<file path="config.mk">
export PLATFORM = asap7
export DESIGN_NAME = vmsu_nbit_pipe
export DESIGN_NICKNAME = d
export VERILOG_FILES = /design/src/rtl/vmsu_nbit_pipe.sv
export SDC_FILE = /design/constraint.sdc
export NUM_CORES = 1
export LEC_CHECK = 0
export ABC_AREA = 1
export BUFFER_PORTS_ARGS = -buffer_cell BUFx4_ASAP7_75t_R
export CORE_ASPECT_RATIO = 1.1
export CORE_MARGIN = 1.5
export CORE_UTILIZATION = 50
export CORNER = WC
export CTS_BUF_LIST = BUFx16f_ASAP7_75t_R
export DETAILED_ROUTE_END_ITERATION = 12
export PLACE_DENSITY_LB_ADDON = 0.25
export REMOVE_ABC_BUFFERS = 1
export SYNTH_ARGS = -nofsm -noshare
export SYNTH_HDL_FRONTEND = slang
export SYNTH_SLANG_ARGS = --single-unit
</file>
<file path="constraint.sdc">
# times in ps, capacitances in fF
create_clock -name clk -period 1559 [get_ports clk]
set_clock_uncertainty 20 [all_clocks]
set_input_delay 311.8 -clock clk [delete_from_list [all_inputs] [get_ports clk]]
set_output_delay 311.8 -clock clk [all_outputs]
set_load 0.5 [all_outputs]
</file>
<file path="src/rtl/vmsu_nbit_pipe.sv">
// Pipelined Vedic multiplier with per-operand signed mode and valid/ready flow control.
// Optional multiply-accumulate output enabled by defining VMSU_ACC_EN.

module vmsu_vedic #(
    parameter int W = 2
) (
    input  logic [W-1:0]   a_i,
    input  logic [W-1:0]   b_i,
    output logic [2*W-1:0] p_o
);
    generate
        if (W == 2) begin : g_base
            logic c1;
            assign c1     = a_i[1] & b_i[0] & a_i[0] & b_i[1];
            assign p_o[0] = a_i[0] & b_i[0];
            assign p_o[1] = (a_i[1] & b_i[0]) ^ (a_i[0] & b_i[1]);
            assign p_o[2] = (a_i[1] & b_i[1]) ^ c1;
            assign p_o[3] = a_i[1] & b_i[1] & c1;
        end else begin : g_rec
            localparam int H = W / 2;
            logic [W-1:0] ll, lh, hl, hh;
            vmsu_vedic #(.W(H)) u_ll (.a_i(a_i[H-1:0]), .b_i(b_i[H-1:0]), .p_o(ll));
            vmsu_vedic #(.W(H)) u_lh (.a_i(a_i[H-1:0]), .b_i(b_i[W-1:H]), .p_o(lh));
            vmsu_vedic #(.W(H)) u_hl (.a_i(a_i[W-1:H]), .b_i(b_i[H-1:0]), .p_o(hl));
            vmsu_vedic #(.W(H)) u_hh (.a_i(a_i[W-1:H]), .b_i(b_i[W-1:H]), .p_o(hh));
            // vertical (hh,ll) plus crosswise (lh,hl) terms at weight 2^H
            assign p_o = {hh, ll}
                       + {{H{1'b0}}, lh, {H{1'b0}}}
                       + {{H{1'b0}}, hl, {H{1'b0}}};
        end
    endgenerate
endmodule

module vmsu_nbit_pipe #(
    parameter int WIDTH     = 8,
    parameter int STAGES    = 3,
    parameter int ACC_GUARD = 8
) (
    input  logic                         clk,
    input  logic                         rst_n,
    input  logic                         in_valid_i,
    output logic                         in_ready_o,
    input  logic [WIDTH-1:0]             in_a_i,
    input  logic [WIDTH-1:0]             in_b_i,
    input  logic [1:0]                   in_mode_i,
    input  logic                         in_acc_clr_i,
    output logic                         out_valid_o,
    input  logic                         out_ready_i,
    output logic [2*WIDTH-1:0]           out_p_o,
    output logic [2*WIDTH+ACC_GUARD-1:0] out_acc_o
);
    localparam int PW = 2 * WIDTH;
    localparam int AW = PW + ACC_GUARD;

    logic              advance;
    logic              a_neg, b_neg, sgn_d;
    logic [WIDTH-1:0]  a_mag, b_mag;
    logic [PW-1:0]     mag_p, p_d;

    logic [STAGES-1:0] vld_q, sgn_q, clr_q;
    logic [PW-1:0]     p_q [STAGES];

    assign advance    = ~out_valid_o | out_ready_i;
    assign in_ready_o = advance;

    // -2^(W-1) negates to itself, which reads correctly as an unsigned magnitude
    assign a_neg = in_mode_i[0] & in_a_i[WIDTH-1];
    assign b_neg = in_mode_i[1] & in_b_i[WIDTH-1];
    assign a_mag = a_neg ? -in_a_i : in_a_i;
    assign b_mag = b_neg ? -in_b_i : in_b_i;
    assign sgn_d = |in_mode_i;

    vmsu_vedic #(.W(WIDTH)) u_core (.a_i(a_mag), .b_i(b_mag), .p_o(mag_p));

    assign p_d = (a_neg ^ b_neg) ? -mag_p : mag_p;

    always_ff @(posedge clk or negedge rst_n) begin
        if (!rst_n) begin
            vld_q <= '0;
            sgn_q <= '0;
            clr_q <= '0;
            for (int i = 0; i < STAGES; i++) begin
                p_q[i] <= '0;
            end
        end else if (advance) begin
            vld_q[0] <= in_valid_i;
            sgn_q[0] <= in_valid_i & sgn_d;
            clr_q[0] <= in_valid_i & in_acc_clr_i;
            p_q[0]   <= p_d;
            for (int i = 1; i < STAGES; i++) begin
                vld_q[i] <= vld_q[i-1];
                sgn_q[i] <= sgn_q[i-1];
                clr_q[i] <= clr_q[i-1];
                p_q[i]   <= p_q[i-1];
            end
        end
    end

    assign out_valid_o = vld_q[STAGES-1];
    assign out_p_o     = p_q[STAGES-1];

`ifdef VMSU_ACC_EN
    logic [AW-1:0] acc_q, acc_d, p_ext;

    assign p_ext = sgn_q[STAGES-1] ? {{ACC_GUARD{out_p_o[PW-1]}}, out_p_o}
                                   : {{ACC_GUARD{1'b0}}, out_p_o};
    // presented sum already includes the beat on the output
    assign acc_d = (clr_q[STAGES-1] ? '0 : acc_q) + p_ext;

    always_ff @(posedge clk or negedge rst_n) begin
        if (!rst_n) begin
            acc_q <= '0;
        end else if (out_valid_o && out_ready_i) begin
            acc_q <= acc_d;
        end
    end

    assign out_acc_o = acc_d;
`else
    logic unused_acc;
    assign unused_acc = ^{sgn_q, clr_q};
    assign out_acc_o  = {AW{1'b0}};
`endif
endmodule

</file>
==> results of run 1 <==
## routing by layer
metal	track usage [%]	up-vias	wire length (um)
M1	-	1819	-
M7	0	-	0
M6	0	0	0
M5	1.103	0	20
M2	13.03	2459	404
M4	1.512	33	81
M3	14.55	185	629
## cell usage in the layout (no fill, tap or decap), types with 4 or more instances in the layout
| cell | instances |
|---|---|
| XNOR2x2 | 24 |
| AND3x1 | 13 |
| OAI21x1 | 30 |
| NOR2x1 | 73 |
| BUFx4 | 39 |
| TIEHIx1 | 51 |
| NAND3x2 | 4 |
| OA21x2 | 6 |
| TIELOx1 | 24 |
| DFFASRHQNx1 | 51 |
| NAND2x1 | 41 |
| BUFx2 | 15 |
| AOI21x1 | 11 |
| AND2x2 | 25 |
| INVx1 | 76 |
| OR3x1 | 31 |
| BUFx16f | 5 |
| AO21x1 | 40 |
| MAJx2 | 7 |
| XOR2x2 | 42 |
| FAx1 | 29 |
## worst min path at each step
stage	start	to	slack [ps]
finish	p_q[46]$_DFFE_PN0P_	p_q[30]$_DFFE_PN0P_	59
detailed placement	vld_q[1]$_DFFE_PN0P_	vld_q[2]$_DFFE_PN0P_	59
CTS	vld_q[1]$_DFFE_PN0P_	vld_q[2]$_DFFE_PN0P_	60
global route	p_q[46]$_DFFE_PN0P_	p_q[30]$_DFFE_PN0P_	62
global placement	vld_q[1]$_DFFE_PN0P_	vld_q[2]$_DFFE_PN0P_	58
floorplan	vld_q[1]$_DFFE_PN0P_	vld_q[2]$_DFFE_PN0P_	57
## metrics by stage
stage	power [mW]	TNS [ps]	instances	util, %	cell area, um^2
5_1_grt	0.2569	0	762	56.41	83.11
2_1_floorplan	0.1940	0	606	-	73.45
6_report	0.2455	0	762	56.41	83.11
3_5_place_dp	0.2169	-11.51	754	55.18	81.30
4_1_cts	0.2445	0	760	56.30	82.95
3_3_place_gp	0.2142	0	754	55.18	81.30
## final cells by class
cell class                 count  area, um^2
clock inverter                 1     0.04374
tap                           94       2.741
timing repair buffer          56       5.249
sequential                    51       19.33
inverter                      78       3.455
clock buffer                   5       1.604
multi-input combinational    402       47.40
tie                           75       3.281
fill                         793       64.22
## cell families (layout without fill, tap and decap cells)
| family | count (synthesis) | in the layout | share of synthesized area (%) |
|---|---|---|---|
| flops | 51 | 51 | 25.89 |
| buf+inv | 135 | 140 | 10.52 |
| other cells | 2 | 75 | 0.1171 |
| simple gates | 196 | 196 | 24.81 |
| fa+ha+maj | 36 | 36 | 9.157 |
| xor+xnor | 70 | 70 | 15.11 |
| compound gates | 100 | 100 | 14.39 |
## power by group
group | total [mW] | switching [mW] | internal, mW | leakage [nW]
logic | 0.156 | 0.0724 | 0.0829 | 614
registers | 0.0625 | 0.0100 | 0.0523 | 120
clock network | 0.0272 | 0.00981 | 0.0174 | 35.7
## flip-flops by register name, summed over array words and instances (netlist names)
register  cells
vld_q         3
out_p_o      16
p_q          32
## repair_timing
action,4_1_cts,5_1_grt
setup buffers,0,2
setup endpoints to repair,0,3
hold endpoints to repair,0,0
==> impl_metrics.tcl, run 1 <==
set metrics [dict create \
    status "complete, no violations" \
    antennaDiodeCount 0 \
    ys_ff_latch 51 \
    detail-route-antenna-nets 0 \
    grt_max_degree 53 \
    reg2reg_from "vld_q[2]$_DFFE_PN0P_" \
    routedWlPerCell_um 1.490 \
    cts-root-buf "BUFx16f" \
    io_pins 65 \
    fin_nets 721 \
    h-tree-depth 2 \
    synth-main-ff-cell "DFFASRHQNx1" \
    track_usage_pct 6.298 \
    ctsHoldBuffers 0 \
    cp-endpoint "p_q[46]$_DFFE_PN0P_" \
    fin_crit_sh_pct 93.46 \
    initial_core_util_pct 50.69 \
    setup_viol 0 \
    clk_path_buf_depth 2 \
    grt_pass1_vias 4392 \
    arrival_ps 1453 \
    cp_top_family "XOR/XNOR gates" \
    place_congestion 0.5074 \
    hpwl_um 989.3 \
    overflow 0 \
    vdd_ir_drop_max_v 0.001207 \
    drtPass1Iterations 4 \
    ys_async_sr_fraction_pct 100.0 \
    syn_avg_cell_area_um2 0.1266 \
    worstPathRequired_ps 1555 \
    crit_fanout 6 \
    avgViaCountPerCell 5.900 \
    cp_common_cell "NAND2x1" \
    syn_area_um2 74.68 \
    r2r_slack_ps 853 \
    ys.warnings.count 1 \
    postSynthCellCount 590 \
    worstSkewPairLatency_ps 56 \
    cts_tree "built" \
    numCtsBuffers 5 \
    hold_slack_ps 58.70 \
    yosysMostFrequentCell "INVx1" \
    max_slew_margin_pct 22.07 \
    grt_first_pass_wirelength_um 1979 \
    drc 0 \
    period_minus_slack_ps 1457 \
    hp-class "reg2reg" \
    cellPowerDensity_mw_per_mm2 2954 \
    synth_area_leaders "DFFASRHQNx1 26%, XOR2x2 9.0%, NOR2x1 8.6%" \
    start_kind "primary input" \
    routed_wl_um 1135 \
    yosys-top-cells-count "76 x INVx1, 73 x NOR2x1, 55 x BUFx2" \
    cp.depth 26 \
    ys_types 37 \
    place_ws_ps -6.266 \
    fmax_ghz 0.6863 \
    ctsResizeCount 0 \
    ys_seq_area_share_pct 25.89 \
    drtIter0Drc 104 \
    finalMaxSlewViolations 0 \
    clk_pin_slew_ps 16 \
    drive_gt1_share_pct 27.40 \
    hold_path_depth 1 \
    clock-sinks 51 \
    design.die.area_um2 231.8 \
    startpoint "in_a_i[1]" \
    max_stage_delay_ps 124 \
    die_w_um 14.65 \
    p_leak_nw 770.2 \
    timing.rr.end "p_q[47]$_DFFE_PN0P_" \
    finalHoldViolations 0 \
    die_h_um 15.82 \
    coreArea_um2 147.3 \
    worst_pin_slew_ps 249.4 \
    port_buffers 39 \
    syn2layout_area_growth_pct 11.28 \
    worstSetupPathType "in2reg" \
    rsz0062_at_grt "no" \
    setup_ws_ps 101.9 \
    r2r_cells 6 \
    path_buf_inv 3 \
    cap_viol_max_count 0 \
    via_count 4496 \
    yosysTopAreaCell "DFFASRHQNx1" \
    rows 47 \
    end_kind "register" \
    synth_top_area_share_pct 25.89 \
    cpMaxStageDelayCell "FAx1" \
]
(Power assumes the default switching activity.)
==> inputs of run 2 (changes only) <==
--- a/config.mk
+++ b/config.mk
@@ -13,8 +13,9 @@
 export CORNER = WC
 export CTS_BUF_LIST = BUFx16f_ASAP7_75t_R
 export DETAILED_ROUTE_END_ITERATION = 12
-export PLACE_DENSITY_LB_ADDON = 0.25
+export PLACE_DENSITY = 0.79
 export REMOVE_ABC_BUFFERS = 1
 export SYNTH_ARGS = -nofsm -noshare
 export SYNTH_HDL_FRONTEND = slang
 export SYNTH_SLANG_ARGS = --single-unit
+export TNS_END_PERCENT = 10
==> run 2 against run 1 <==
  * Flip-flop and latch count did not move
  * Final cell count fell by 0.66%
  * Clock power rose by 9.2%
  * Utilization fell by 0.20 points
  * Clock-buffer cell count did not move
  * Critical path depth fell by 5
  * Routed wire length rose by 1.9%
==> impl_metrics.tcl, run 2 (same netlist as run 1, synthesis figures left out) <==
set metrics [dict create \
    finalHoldViolations 0 \
    timing.rr.end "p_q[47]$_DFFE_PN0P_" \
    antennaDiodeCount 0 \
    stdcell_count 757 \
    drive_gt1_share_pct 27.00 \
    r2r_cells 4 \
    vdd_ir_drop_max_v 0.001144 \
    numCtsBuffers 5 \
    power_mw 0.2446 \
    min-delay-start "p_q[46]$_DFFE_PN0P_" \
    grt_max_degree 52 \
    arrival_ps 1491 \
    hp-class "reg2reg" \
    drtPass1Iterations 2 \
    hpwl_um 998.2 \
    worstSetupPathType "in2reg" \
    die_h_um 15.82 \
    setup_viol 0 \
    fin_crit_sh_pct 96.05 \
    worstSkewPairLatency_ps 57 \
    holdPathEnd "p_q[30]$_DFFE_PN0P_" \
    ctsResizeCount 0 \
    rows 47 \
    ctsHoldBuffers 0 \
    start_kind "primary input" \
    clock-sinks 51 \
    fin_nets 714 \
    port_buffers 39 \
    regMostFlops "p_q" \
    cts_setup_buffers 0 \
    io_pins 65 \
    hold_path_depth 1 \
    grt_pass1_vias 4462 \
    max_slew_margin_pct 14.18 \
    reg2reg_from "vld_q[2]$_DFFE_PN0P_" \
    avgViaCountPerCell 5.956 \
    largest_reg_flops 32 \
    utilization_pct 56.21 \
    status "complete, no violations" \
    clk_pin_slew_ps 18 \
    worst_pin_slew_ps 274.6 \
    cts-root-buf "BUFx16f" \
    design.die.area_um2 231.8 \
    drc 0 \
    most-common-layout-cells "75 x INVx1, 73 x NOR2x1, 51 x DFFASRHQNx1, 51 x TIEHIx1, 42 x XOR2x2" \
    worstPathRequired_ps 1553 \
    dp.cells 749 \
    drtIter0Drc 94 \
    clk_path_buf_depth 2 \
    track_usage_pct 6.394 \
    detail-route-antenna-nets 0 \
    routed_wl_um 1157 \
    tns_ps 0 \
    max_stage_delay_ps 169 \
    final_common_cell "INVx1" \
    finalMaxSlewViolations 0 \
    coreArea_um2 147.3 \
    cp_cell_sequence "BUFx4 -> NAND2x2 -> NOR2x1 -> XOR2x2 -> AND2x2 -> OR3x1 -> FAx1 -> FAx1 -> XOR2x2 -> FAx1 -> INVx1 -> NAND2x1 -> FAx1 -> INVx1 -> FAx1 -> NOR3x2 -> NAND3x2 -> AOI21x1 -> NAND3x2 -> INVx1 -> AOI22x1" \
    p_leak_nw 766.2 \
    overflow 0 \
    routedWlPerCell_um 1.528 \
    cellPowerDensity_mw_per_mm2 2954 \
    initial_core_util_pct 50.69 \
    grt_first_pass_wirelength_um 1998 \
    cpMaxStageDelayCell "FAx1" \
    die_w_um 14.65 \
    end_kind "register" \
    r2r_slack_ps 847 \
    syn2layout_area_growth_pct 10.89 \
    fmax_ghz 0.6678 \
    h-tree-depth 2 \
    cts_tree "built" \
    crit_fanout 9 \
    period_minus_slack_ps 1497 \
    via_count 4509 \
    cp_common_cell "FAx1" \
    hold_slack_ps 56.78 \
    place_congestion 0.5198 \
    rsz0062_at_grt "no" \
    cap_viol_max_count 0 \
]
## run 2: layer usage
layer	share of wire [%]	vias up	global-route usage, %	wire length, um
M1	-	1807	-	-
M2	36	2467	13.29	413
M3	56	196	14.76	645
M4	6.6	39	1.478	76
M5	1.8	0	1.120	21
M6	0	0	0	0
M7	0	-	0	0
## run 2: metrics by stage
step / setup slack, ps / instance area [um^2]
floorplan: 86.21 / 73.45
detailed placement: -10.06 / 80.92
CTS: 52.10 / 82.81
finish: 61.54 / 82.81
global route: 4.416 / 82.81
global placement: 25.59 / 80.92
## run 2: layout make-up
type | count | area, um^2
clock buffers | 5 | 1.604
clock inverters | 3 | 0.2916
fillers | 759 | 64.52
inverters | 78 | 3.455
multi-input cells | 402 | 47.40
flip-flops and latches | 51 | 19.33
well taps | 94 | 2.741
tie cells | 75 | 3.281
repair buffers | 49 | 4.709
## run 2: worst max-delay path, delay by kind of cell
family,cells,cell delay [ps]
and+or+nand+nor,8,346
AOI/OAI and AO/OA,2,62
xor gates and xnor gates,2,117
buffers and inverters,4,126
adders and majority gates,5,523
## run 2: worst max path at each step
stage                      start                   to  slack [ps]  cells past startpoint
finish              in_mode_i[1]  p_q[47]$_DFFE_PN0P_          62                     21
global route        in_mode_i[1]  p_q[47]$_DFFE_PN0P_           4                     21
CTS                 in_mode_i[1]  p_q[47]$_DFFE_PN0P_          52                     19
detailed placement  in_mode_i[1]  p_q[47]$_DFFE_PN0P_         -10                     19
global placement    in_mode_i[1]  p_q[45]$_DFFE_PN0P_          26                     21
floorplan           in_mode_i[0]  p_q[45]$_DFFE_PN0P_          86                     23
## run 2: power breakdown
group          internal (mW)  switching [mW]
Combinational         0.0798          0.0720
Sequential            0.0523          0.0101
Clock                 0.0182          0.0115
